### config.mk
export PLATFORM = asap7
export DESIGN_NAME = seg7_monitor
export DESIGN_NICKNAME = d
export VERILOG_FILES = /design/src/rtl/seg7_monitor.sv
export SDC_FILE = /design/constraint.sdc
export NUM_CORES = 1
export LEC_CHECK = 0
export BUFFER_PORTS_ARGS = -buffer_cell BUFx4_ASAP7_75t_R
export CAP_MARGIN = 20
export CORE_ASPECT_RATIO = 1.4
export CORE_MARGIN = 1
export CORE_UTILIZATION = 60
export CORNER = BC
export CTS_BUF_LIST = BUFx16f_ASAP7_75t_R
export CTS_CLUSTER_DIAMETER = 30
export DETAILED_ROUTE_END_ITERATION = 8
export PLACE_DENSITY = 0.79
export REMOVE_ABC_BUFFERS = 1
export SETUP_SLACK_MARGIN = 10.0
export SLEW_MARGIN = 25
export SYNTH_ARGS = -nofsm -noshare
export SYNTH_HDL_FRONTEND = slang
export SYNTH_SLANG_ARGS = --single-unit
export TNS_END_PERCENT = 5
### constraint.sdc
# times in ps, capacitances in fF
create_clock -name clk -period 335 [get_ports clk]
set_clock_uncertainty 20 [all_clocks]
set_input_delay 67 -clock clk [delete_from_list [all_inputs] [get_ports clk]]
set_output_delay 67 -clock clk [all_outputs]
set_load 5 [all_outputs]
### src/rtl/seg7_monitor.sv
// seg7_monitor: receive-side checker for a 7-segment digit bus.
// Samples the segment pattern, debounces it with a stability window,
// decodes stable patterns to BCD, checks for a mod-10 up-count and
// measures the cycle count between accepted digits.
module seg7_monitor #(
    parameter int unsigned STABLE_CYCLES = 4,
    parameter int unsigned CNT_WIDTH     = 24
) (
    input  logic                 clk,
    input  logic                 reset,
    input  logic [6:0]           segments,
    output logic [3:0]           digit,
    output logic                 digit_valid,
    output logic                 seq_error,
    output logic                 bad_pattern,
    output logic                 locked,
    output logic [CNT_WIDTH-1:0] period
);

    localparam logic [7:0] STAB_MAX = 8'(STABLE_CYCLES);

    typedef enum logic {
        ST_IDLE,
        ST_LOCKED
    } state_t;

    state_t               state;
    logic [6:0]           samp;
    logic [7:0]           stab;
    logic [6:0]           last_acc;
    logic                 has_acc;
    logic [CNT_WIDTH-1:0] pcnt;
    logic [3:0]           dec;
    logic                 dec_ok;
    logic                 accept;
    logic [3:0]           next_digit;

    // Register the raw pattern and count consecutive identical samples
    always_ff @(posedge clk) begin
        if (reset) begin
            samp <= '0;
            stab <= '0;
        end else begin
            samp <= segments;
            if (segments != samp) begin
                stab <= 8'd1;
            end else if (stab != STAB_MAX) begin
                stab <= stab + 8'd1;
            end
        end
    end

    // Decode the stable sample back to a BCD digit (bit6..bit0 = g..a)
    always_comb begin
        dec    = '0;
        dec_ok = 1'b1;
        case (samp)
            7'b0111111: dec = 4'd0;
            7'b0000110: dec = 4'd1;
            7'b1011011: dec = 4'd2;
            7'b1001111: dec = 4'd3;
            7'b1100110: dec = 4'd4;
            7'b1101101: dec = 4'd5;
            7'b1111100: dec = 4'd6;
            7'b0000111: dec = 4'd7;
            7'b1111111: dec = 4'd8;
            7'b1100111: dec = 4'd9;
            default:    dec_ok = 1'b0;
        endcase
    end

    // A stable sample is taken once, and never again while it repeats
    always_comb begin
        accept     = (stab == STAB_MAX) && (!has_acc || (samp != last_acc));
        next_digit = (digit == 4'd9) ? 4'd0 : 4'(digit + 4'd1);
    end

    // Remember the last accepted pattern so it is not re-accepted
    always_ff @(posedge clk) begin
        if (reset) begin
            last_acc <= '0;
            has_acc  <= 1'b0;
        end else if (accept) begin
            last_acc <= samp;
            has_acc  <= 1'b1;
        end
    end

    // Tracking FSM with registered pulses, digit, period and period counter
    always_ff @(posedge clk) begin
        if (reset) begin
            state       <= ST_IDLE;
            locked      <= 1'b0;
            digit       <= '0;
            digit_valid <= 1'b0;
            seq_error   <= 1'b0;
            bad_pattern <= 1'b0;
            period      <= '0;
            pcnt        <= '0;
        end else begin
            digit_valid <= 1'b0;
            seq_error   <= 1'b0;
            bad_pattern <= 1'b0;
            if (pcnt != '1) begin
                pcnt <= pcnt + CNT_WIDTH'(1);
            end
            if (accept) begin
                if (dec_ok) begin
                    digit       <= dec;
                    digit_valid <= 1'b1;
                    // Count restarts at 1 so the next period spans acceptance edges
                    pcnt        <= CNT_WIDTH'(1);
                    if (state == ST_LOCKED) begin
                        seq_error <= (dec != next_digit);
                        period    <= pcnt;
                    end else begin
                        period    <= '0;
                    end
                    state  <= ST_LOCKED;
                    locked <= 1'b1;
                end else begin
                    bad_pattern <= 1'b1;
                    state       <= ST_IDLE;
                    locked      <= 1'b0;
                end
            end
        end
    end

endmodule
==> results of run 1 <==
-- cells by family (layout without fill, tap and decap cells) --
kind of cell,Yosys count,in the layout,share of synthesized area
XOR/XNOR,40,40,0.109
buffers and inverters,78,110,0.0745
AO/OA/AOI/OAI,108,108,0.199
flip-flops,79,79,0.391
AND/OR/NAND/NOR,139,139,0.226
-- report_power, final --
group	internal, µW	switching [µW]
registers	361	8.12
logic	20.7	17.1
clock network	250	153
-- sequential cells by signal (all words and copies together) (netlist names) --
signal       cells
samp             7
digit_valid      1
period          24
state            1
has_acc          1
seq_error        1
digit            4
stab             8
last_acc         7
pcnt            24
bad_pattern      1
-- path summary, 6_finish.rpt --
kind / startpoint / end / slack, ps / depth (start not counted)
max: samp[3] / period[1] / 44 / 7
min: has_acc / has_acc / 17 / 1
max reg2reg: samp[3] / period[1] / 44 / 7
min reg2reg: has_acc / has_acc / 17 / 1
-- per-layer routing --
layer / vias up / routed length, µm / part of all wire / track usage
M6: 0 / 0 / 0 / 0
M5: 0 / 17 / 0.017 / 0.0232
M2: 2165 / 380 / 0.38 / 0.184
M7: - / 0 / 0 / 0
M3: 168 / 551 / 0.55 / 0.198
M1: 1578 / - / - / -
M4: 29 / 60 / 0.059 / 0.0259
-- layout make-up --
type                            count  area (µm²)
Multi-Input combinational cell    287        31.5
Fill cell                         496        29.3
Sequential cell                    79        23.0
Timing Repair Buffer               50        5.02
Clock buffer                        9        2.89
Tap cell                           86        2.51
Inverter                           45        1.97
Clock inverter                      6       0.379
-- worst max-delay path, cell delays in order (launching register included) --
cell and delay (ps):
DFFHQNx1 61, XOR2x2 35, OR4x1 24, OAI21x1 12, OR4x1 56, BUFx6f 30, AO21x1 22, AOI21x1 8
-- metrics by stage --
stage | cells | hold WS [ps] | area, µm²
3_5_place_dp | 547 | 17.1 | 64.0
5_1_grt | 562 | 18.8 | 67.3
2_1_floorplan | 411 | 14.2 | 56.5
6_report | 562 | 17.2 | 67.3
3_3_place_gp | 547 | 16.3 | 64.0
4_1_cts | 562 | 17.4 | 67.3
-- cells in the final DEF (no fill, tap or decap), types with 9 or more instances in the layout --
master and count:
XNOR2x2 14, AO21x1 35, BUFx3 9, NAND2x1 18, OA21x2 20, AOI21x1 28, OR3x1 10, NOR2x1 14
OR4x1 41, AND3x1 12, BUFx4 40, XOR2x2 26, INVx1 46, DFFHQNx1 79, BUFx16f 9, AND2x2 17
OA211x2 11
==> flow_summary.json, run 1 <==
{
  "synth_area_leaders": "DFFHQNx1 39%, OR4x1 7.1%, XOR2x2 7.1%",
  "via_count": 3940,
  "drv_cap": 0,
  "drv_slew": 0,
  "setup-violations-final": 0,
  "row_count": 43,
  "postCtsSetupBuffers": 0,
  "cts_buffers": 9,
  "avgViaCountPerCell": 7.01,
  "nets": 481,
  "clockBufferDepth": 2,
  "drt_iter0_drc": 64,
  "finalHoldViolations": 0,
  "rsz0062_at_grt": "false",
  "synth_top_cell_by_area": "DFFHQNx1",
  "wl_per_cell_um": 1.80,
  "totalWireLength_um": 1010,
  "p_leak_uw": 0.0457,
  "io_pins": 41,
  "synthArstFlopShare": 0,
  "synth_cell_types": 28,
  "ctsResizeCount": 0,
  "start_util": 0.610,
  "gr-total-overflow": 0,
  "grtUsageTotal": 0.0894,
  "dieArea_um2": 142,
  "cp-start-kind": "flop",
  "ys_ff_latch": 79,
  "finalCriticalPeriod_ps": 291,
  "syn_area_um2": 58.9,
  "firstDrtPassIters": 4,
  "ys_seq_area_frac": 0.391,
  "dp_hpwl_um": 728,
  "relSlewSlack": 0.686,
  "post-route-util": 0.697,
  "setup_tns_ps": 0,
  "end_kind": "flop",
  "cts-root-buf": "BUFx16f",
  "cts-htree-levels": 3,
  "netlist.area_leader.share": 0.391,
  "worst-setup-path-type": "flop to flop",
  "critPathRequiredTime_ps": 338,
  "grt_max_degree": 31,
  "fin_ws_ps": 43.7,
  "path_clk_slew_ps": 9,
  "finalCritPeriodShare": 0.869,
  "avgSynthCellArea_um2": 0.133,
  "die-height_um": 13.7,
  "status": "finished clean",
  "cts.sinks": 79,
  "hp-class": "flop to flop",
  "grt_pass1_wl_um": 1700,
  "dp_slack_ps": 47.4,
  "drc": 0,
  "yosysMostFrequentCell": "DFFHQNx1",
  "yosys_warnings": 1,
  "total_power_uw": 810,
  "diodes": 0,
  "worstMarginPinSlew_ps": 101,
  "cts_tree": "done",
  "cts_hold_buf": 0,
  "synthTopCellsByCount": "79 x DFFHQNx1, 45 x INVx1, 41 x OR4x1",
  "synth_cells": 444,
  "gp_congestion": 0.559,
  "worstPathArrival_ps": 295,
  "die_width_um": 10.4,
  "power_per_cell_area_mw_per_mm2": 12000,
  "ys.flop_type": "DFFHQNx1",
  "drive_above_1_share": 0.359,
  "coreArea_um2": 96.5,
  "fmax_mhz": 3430,
  "portBuffers": 40,
  "clk_latency_ps": 38,
  "critPathMaxFanout": 20,
  "areaGrowthSynthToFinish_pct": 14.2,
  "grt_pass1_vias": 3782,
  "peakVddDrop_uv": 4530,
  "antenna_left": 0
}
(Power assumes the default switching activity.)
==> inputs of run 2 (changes only) <==
CELL_PAD_IN_SITES_DETAIL_PLACEMENT = 0   (was default)
CELL_PAD_IN_SITES_GLOBAL_PLACEMENT = 2   (was default)
CORE_UTILIZATION = 40   (was 60)
==> run 2 against run 1 <==
- wire length increased by 3.8%
- final cell count increased by 3.6%
- via count down 4.4%
- utilization is 22 points lower
- critical endpoint is now pcnt[6]
- fmax rose by 1.4%
- combinational power up 2%
- critical path type unchanged
- largest power group unchanged
- first-iteration DRC count grew 47%
==> flow_summary.json, run 2 (synthesized netlist as in run 1, its figures left out) <==
{
  "status": "finished clean",
  "final_cell_mix": "79 x DFFHQNx1, 46 x INVx1, 41 x OR4x1, 40 x BUFx4, 35 x AO21x1",
  "areaGrowthSynthToFinish_pct": 15.5,
  "seq_power_share": 0.448,
  "path_clk_slew_ps": 11,
  "power_per_cell_area_mw_per_mm2": 12100,
  "firstDrtPassIters": 3,
  "path_cells": "OR3x1 > OR4x1 > OA21x2 > AND4x1 > OA21x2 > AND2x2",
  "cts-root-buf": "BUFx16f",
  "clk_latency_ps": 38,
  "die_width_um": 12.3,
  "cts_hold_buf": 0,
  "peakVddDrop_uv": 4930,
  "die-height_um": 16.4,
  "finalCritPeriodShare": 0.858,
  "clockBufferDepth": 2,
  "row_count": 52,
  "slowest_stage": "DFFHQNx1",
  "grt_pass1_wl_um": 1680,
  "switching_share": 0.227,
  "dp_slack_ps": 46.2,
  "top_regs": "pcnt x24, period x24, stab x8",
  "portBuffers": 40,
  "clock_power_share": 0.505,
  "intPower_uw": 634,
  "place_area_um2": 64.7,
  "drv_slew": 0,
  "worstMarginPinSlew_ps": 88.0,
  "cp-start-kind": "flop",
  "start_util": 0.411,
  "worstPathArrival_ps": 299,
  "io_pins": 41,
  "critPathRequiredTime_ps": 347,
  "dieArea_um2": 201,
  "p_sw_uw": 186,
  "fin_ws_ps": 47.7,
  "hp-class": "flop to flop",
  "finalHoldViolations": 0,
  "ctsResizeCount": 0,
  "max_stage_delay_ps": 59,
  "cts_buffers": 9,
  "rsz0062_at_grt": "false",
  "diodes": 0,
  "cp_top_family": "simple AND/OR/NAND/NOR gates",
  "coreArea_um2": 143,
  "antenna_left": 0,
  "dp_hpwl_um": 769,
  "post-route-util": 0.475,
  "p_leak_uw": 0.0461,
  "finalCriticalPeriod_ps": 287,
  "drc": 0,
  "setup-violations-final": 0,
  "avgViaCountPerCell": 6.47,
  "drt_iter0_drc": 94,
  "crit_top_cell": "OA21x2",
  "n_fill_cell": 740,
  "via_count": 3766,
  "totalWireLength_um": 1050,
  "grt_pass1_vias": 3594,
  "cts-htree-levels": 3,
  "hold_ws_ps": 16.3,
  "drive_above_1_share": 0.362,
  "gr-total-overflow": 0,
  "nets": 482,
  "grtUsageTotal": 0.0649,
  "finalInstanceArea_um2": 68.1,
  "end_kind": "flop",
  "setup_tns_ps": 0,
  "cts.sinks": 79,
  "cp_num_buf_inv": 0,
  "layout_commonest_cell": "DFFHQNx1",
  "wl_per_cell_um": 1.80,
  "multi_input_area_um2": 31.5,
  "relSlewSlack": 0.725,
  "drv_cap": 0,
  "critPathMaxFanout": 23,
  "cts_tree": "done",
  "grt_max_degree": 26,
  "combPwrFrac": 0.047,
  "gp_congestion": 0.512,
  "postCtsSetupBuffers": 0,
  "register_area_um2": 23.0,
  "fmax_mhz": 3480,
  "worst-setup-path-type": "flop to flop"
}
-- run 2: worst reg2reg max path: cells and delay by family (launching register included) --
kind             cells  stage delay, ps
flip-flops           1              59
AND/OR/NAND/NOR      4             138
AO/OA/AOI/OAI        2              64
-- run 2: power groups by stage --
stage | clock network (µW) | logic, µW | registers (µW)
2_1_floorplan | 0 | 26.1 | 377
3_3_place_gp | 0 | 38.9 | 377
3_5_place_dp | 0 | 39.0 | 377
4_1_cts | 417 | 39.0 | 368
5_1_grt | 427 | 40.4 | 368
6_report | 415 | 38.6 | 368
-- run 2: stage by stage --
step           total power, µW  cells
6_report                   821    582
5_1_grt                    835    582
4_1_cts                    824    582
3_5_place_dp               416    566
3_3_place_gp               416    566
2_1_floorplan              403    411
-- run 2: worst paths after layout --
check,start,end,slack (ps),depth (start not counted)
worst min-delay path,has_acc,has_acc,16,1
worst max-delay path,samp[6],pcnt[6],48,6
worst max register to register,samp[6],pcnt[6],48,6
worst min register to register,has_acc,has_acc,16,1
-- run 2: routing by layer --
| layer | track usage | routed length [µm] |
|---|---|---|
| M2 | 0.131 | 410 |
| M3 | 0.143 | 560 |
| M4 | 0.0221 | 52 |
| M5 | 0.0178 | 23 |
| M6 | 0 | 0 |
| M7 | 0 | 0 |
-- run 2: cell type report --
class / instances / area share
timing repair buffer: 51 / 0.0758
tap: 104 / 0.0445
clock inverter: 7 / 0.00728
inverter: 45 / 0.0289
sequential: 79 / 0.338
clock buffer: 9 / 0.0424
multi-input combinational: 287 / 0.463
==> inputs of run 3 (changes only) <==
GPL_TIMING_DRIVEN = 0   (was default)
==> run 3 against run 2 <==
- fmax down 7.2%
- critical path type unchanged
- critical endpoint is now pcnt[1]
- via count up 0.96%
- sequential share of layout area up 0.52 points
- hold slack better by 0.83 ps
==> flow_summary.json, run 3 (synthesized netlist as in run 1, its figures left out) <==
{
  "grt_pass1_vias": 3712,
  "firstDrtPassIters": 3,
  "row_count": 52,
  "drive_above_1_share": 0.353,
  "die_width_um": 12.3,
  "portBuffers": 40,
  "finalCritPeriodShare": 0.924,
  "fmax_mhz": 3230,
  "cts.sinks": 79,
  "avgViaCountPerCell": 6.66,
  "gr-total-overflow": 0,
  "io_pins": 41,
  "setup-violations-final": 0,
  "max_stage_delay_ps": 62,
  "cp-start-kind": "flop",
  "multi_input_area_um2": 31.7,
  "grtUsageTotal": 0.0643,
  "final_cell_mix": "78 x DFFHQNx1, 46 x INVx1, 40 x OR4x1, 40 x BUFx4, 35 x AO21x1",
  "worstHoldStart": "has_acc",
  "post-route-util": 0.468,
  "dp_hpwl_um": 693,
  "antenna_left": 0,
  "reg2reg_from": "samp[3]",
  "rsz0062_at_grt": "false",
  "register_area_um2": 23.1,
  "grt_pass1_wl_um": 1680,
  "dp_slack_ps": -34.2,
  "wl_m3_um": 560,
  "drv_slew": 0,
  "power_per_cell_area_mw_per_mm2": 12100,
  "path_cells": "XOR2x2 > OR4x1 > OA21x2 > AND4x2 > OA21x2 > OA21x2",
  "slowest_stage": "DFFHQNx2",
  "hp-class": "flop to flop",
  "wl_m4_um": 63,
  "drt_iter0_drc": 65,
  "start_util": 0.411,
  "crit_top_cell": "OA21x2",
  "worst-setup-path-type": "flop to flop",
  "drc": 0,
  "cp_num_buf_inv": 0,
  "whs_path_depth": 1,
  "coreArea_um2": 143,
  "totalWireLength_um": 1040,
  "drv_cap": 0,
  "p_leak_uw": 0.0447,
  "cts-root-buf": "BUFx16f",
  "wl_per_cell_um": 1.82,
  "dieArea_um2": 201,
  "status": "finished clean",
  "cts_tree": "done",
  "hold_end": "has_acc",
  "n_fill_cell": 733,
  "path_clk_slew_ps": 9,
  "worstMarginPinSlew_ps": 133,
  "r2r_slack_ps": 25,
  "cts_buffers": 9,
  "die-height_um": 16.4,
  "finalHoldViolations": 0,
  "layout_commonest_cell": "DFFHQNx1",
  "diodes": 0,
  "reg2reg_depth": 6,
  "postCtsSetupBuffers": 0,
  "worstPathArrival_ps": 316,
  "wl_m2_um": 394,
  "nets": 472,
  "end_kind": "flop",
  "critPathMaxFanout": 26,
  "gp_congestion": 0.517,
  "via_count": 3802,
  "clk_latency_ps": 38,
  "critPathRequiredTime_ps": 341,
  "cts-htree-levels": 3,
  "peakVddDrop_uv": 6020,
  "fin_ws_ps": 25.4,
  "finalCriticalPeriod_ps": 310,
  "r2r-end": "pcnt[1]",
  "areaGrowthSynthToFinish_pct": 13.9,
  "cp_top_family": "compound AO/OA/AOI/OAI gates",
  "clockBufferDepth": 2,
  "grt_max_degree": 42,
  "top_regs": "pcnt x24, period x24, stab x8",
  "relSlewSlack": 0.584
}
run 3: metal layers:
layer  up-vias  GRT usage  share of wire
M7           -          0              0
M1        1561          -              -
M2        2105      0.127           0.38
M6           0          0              0
M5           0     0.0197          0.023
M4          26     0.0207          0.060
M3         110      0.143           0.54
run 3: area by class of cell:
cell class | instances | area share
clock buffer | 9 | 0.0430
clock inverter | 6 | 0.00587
inverter | 45 | 0.0293
multi-input combinational | 288 | 0.472
sequential | 79 | 0.344
tap | 104 | 0.0452
timing repair buffer | 40 | 0.0609
run 3: timing repair:
| action | 4_1_cts | 5_1_grt |
|---|---|---|
| gates cloned | 0 | 1 |
| setup endpoints to repair | 26 | 23 |
| pin swaps | 0 | 1 |
| gates resized for setup | 3 | 1 |
| hold buffers | 0 | 0 |
run 3: per-stage QoR:
stage	hold slack [ps]	total power (µW)	cells	area, µm²	setup TNS [ps]
after floorplan	14.2	403	411	56.5	0
after global placement	16.3	414	555	63.6	-701
after detailed placement	17.2	415	555	63.6	-716
after CTS	17.5	816	570	67.0	0
after global routing	18.0	826	571	67.1	0
final	17.1	811	571	67.1	0
run 3: worst max-delay path by stage:
stage                  from        to  slack, ps  depth (start not counted)
finish              samp[3]   pcnt[1]         25                          6
global route        samp[4]  pcnt[20]         13                          6
CTS                 samp[3]  pcnt[20]         12                          6
detailed placement  samp[3]  pcnt[20]        -34                          6
global placement    samp[3]  pcnt[20]        -33                          6
floorplan           samp[3]  pcnt[20]          6                          6
run 3: power breakdown:
| part | total [µW] | internal, µW | switching, µW |
|---|---|---|---|
| clock | 406 | 250 | 155 |
| sequential | 369 | 361 | 8.48 |
| combinational | 36.1 | 19.8 | 16.2 |
| total | 811 | 631 | 180 |
run 3: worst register-to-register path, stage delays in order (launching register included):
cell and delay, ps:
DFFHQNx2 62, XOR2x2 36, OR4x1 25, OA21x2 20, AND4x2 53, OA21x2 55
OA21x2 28
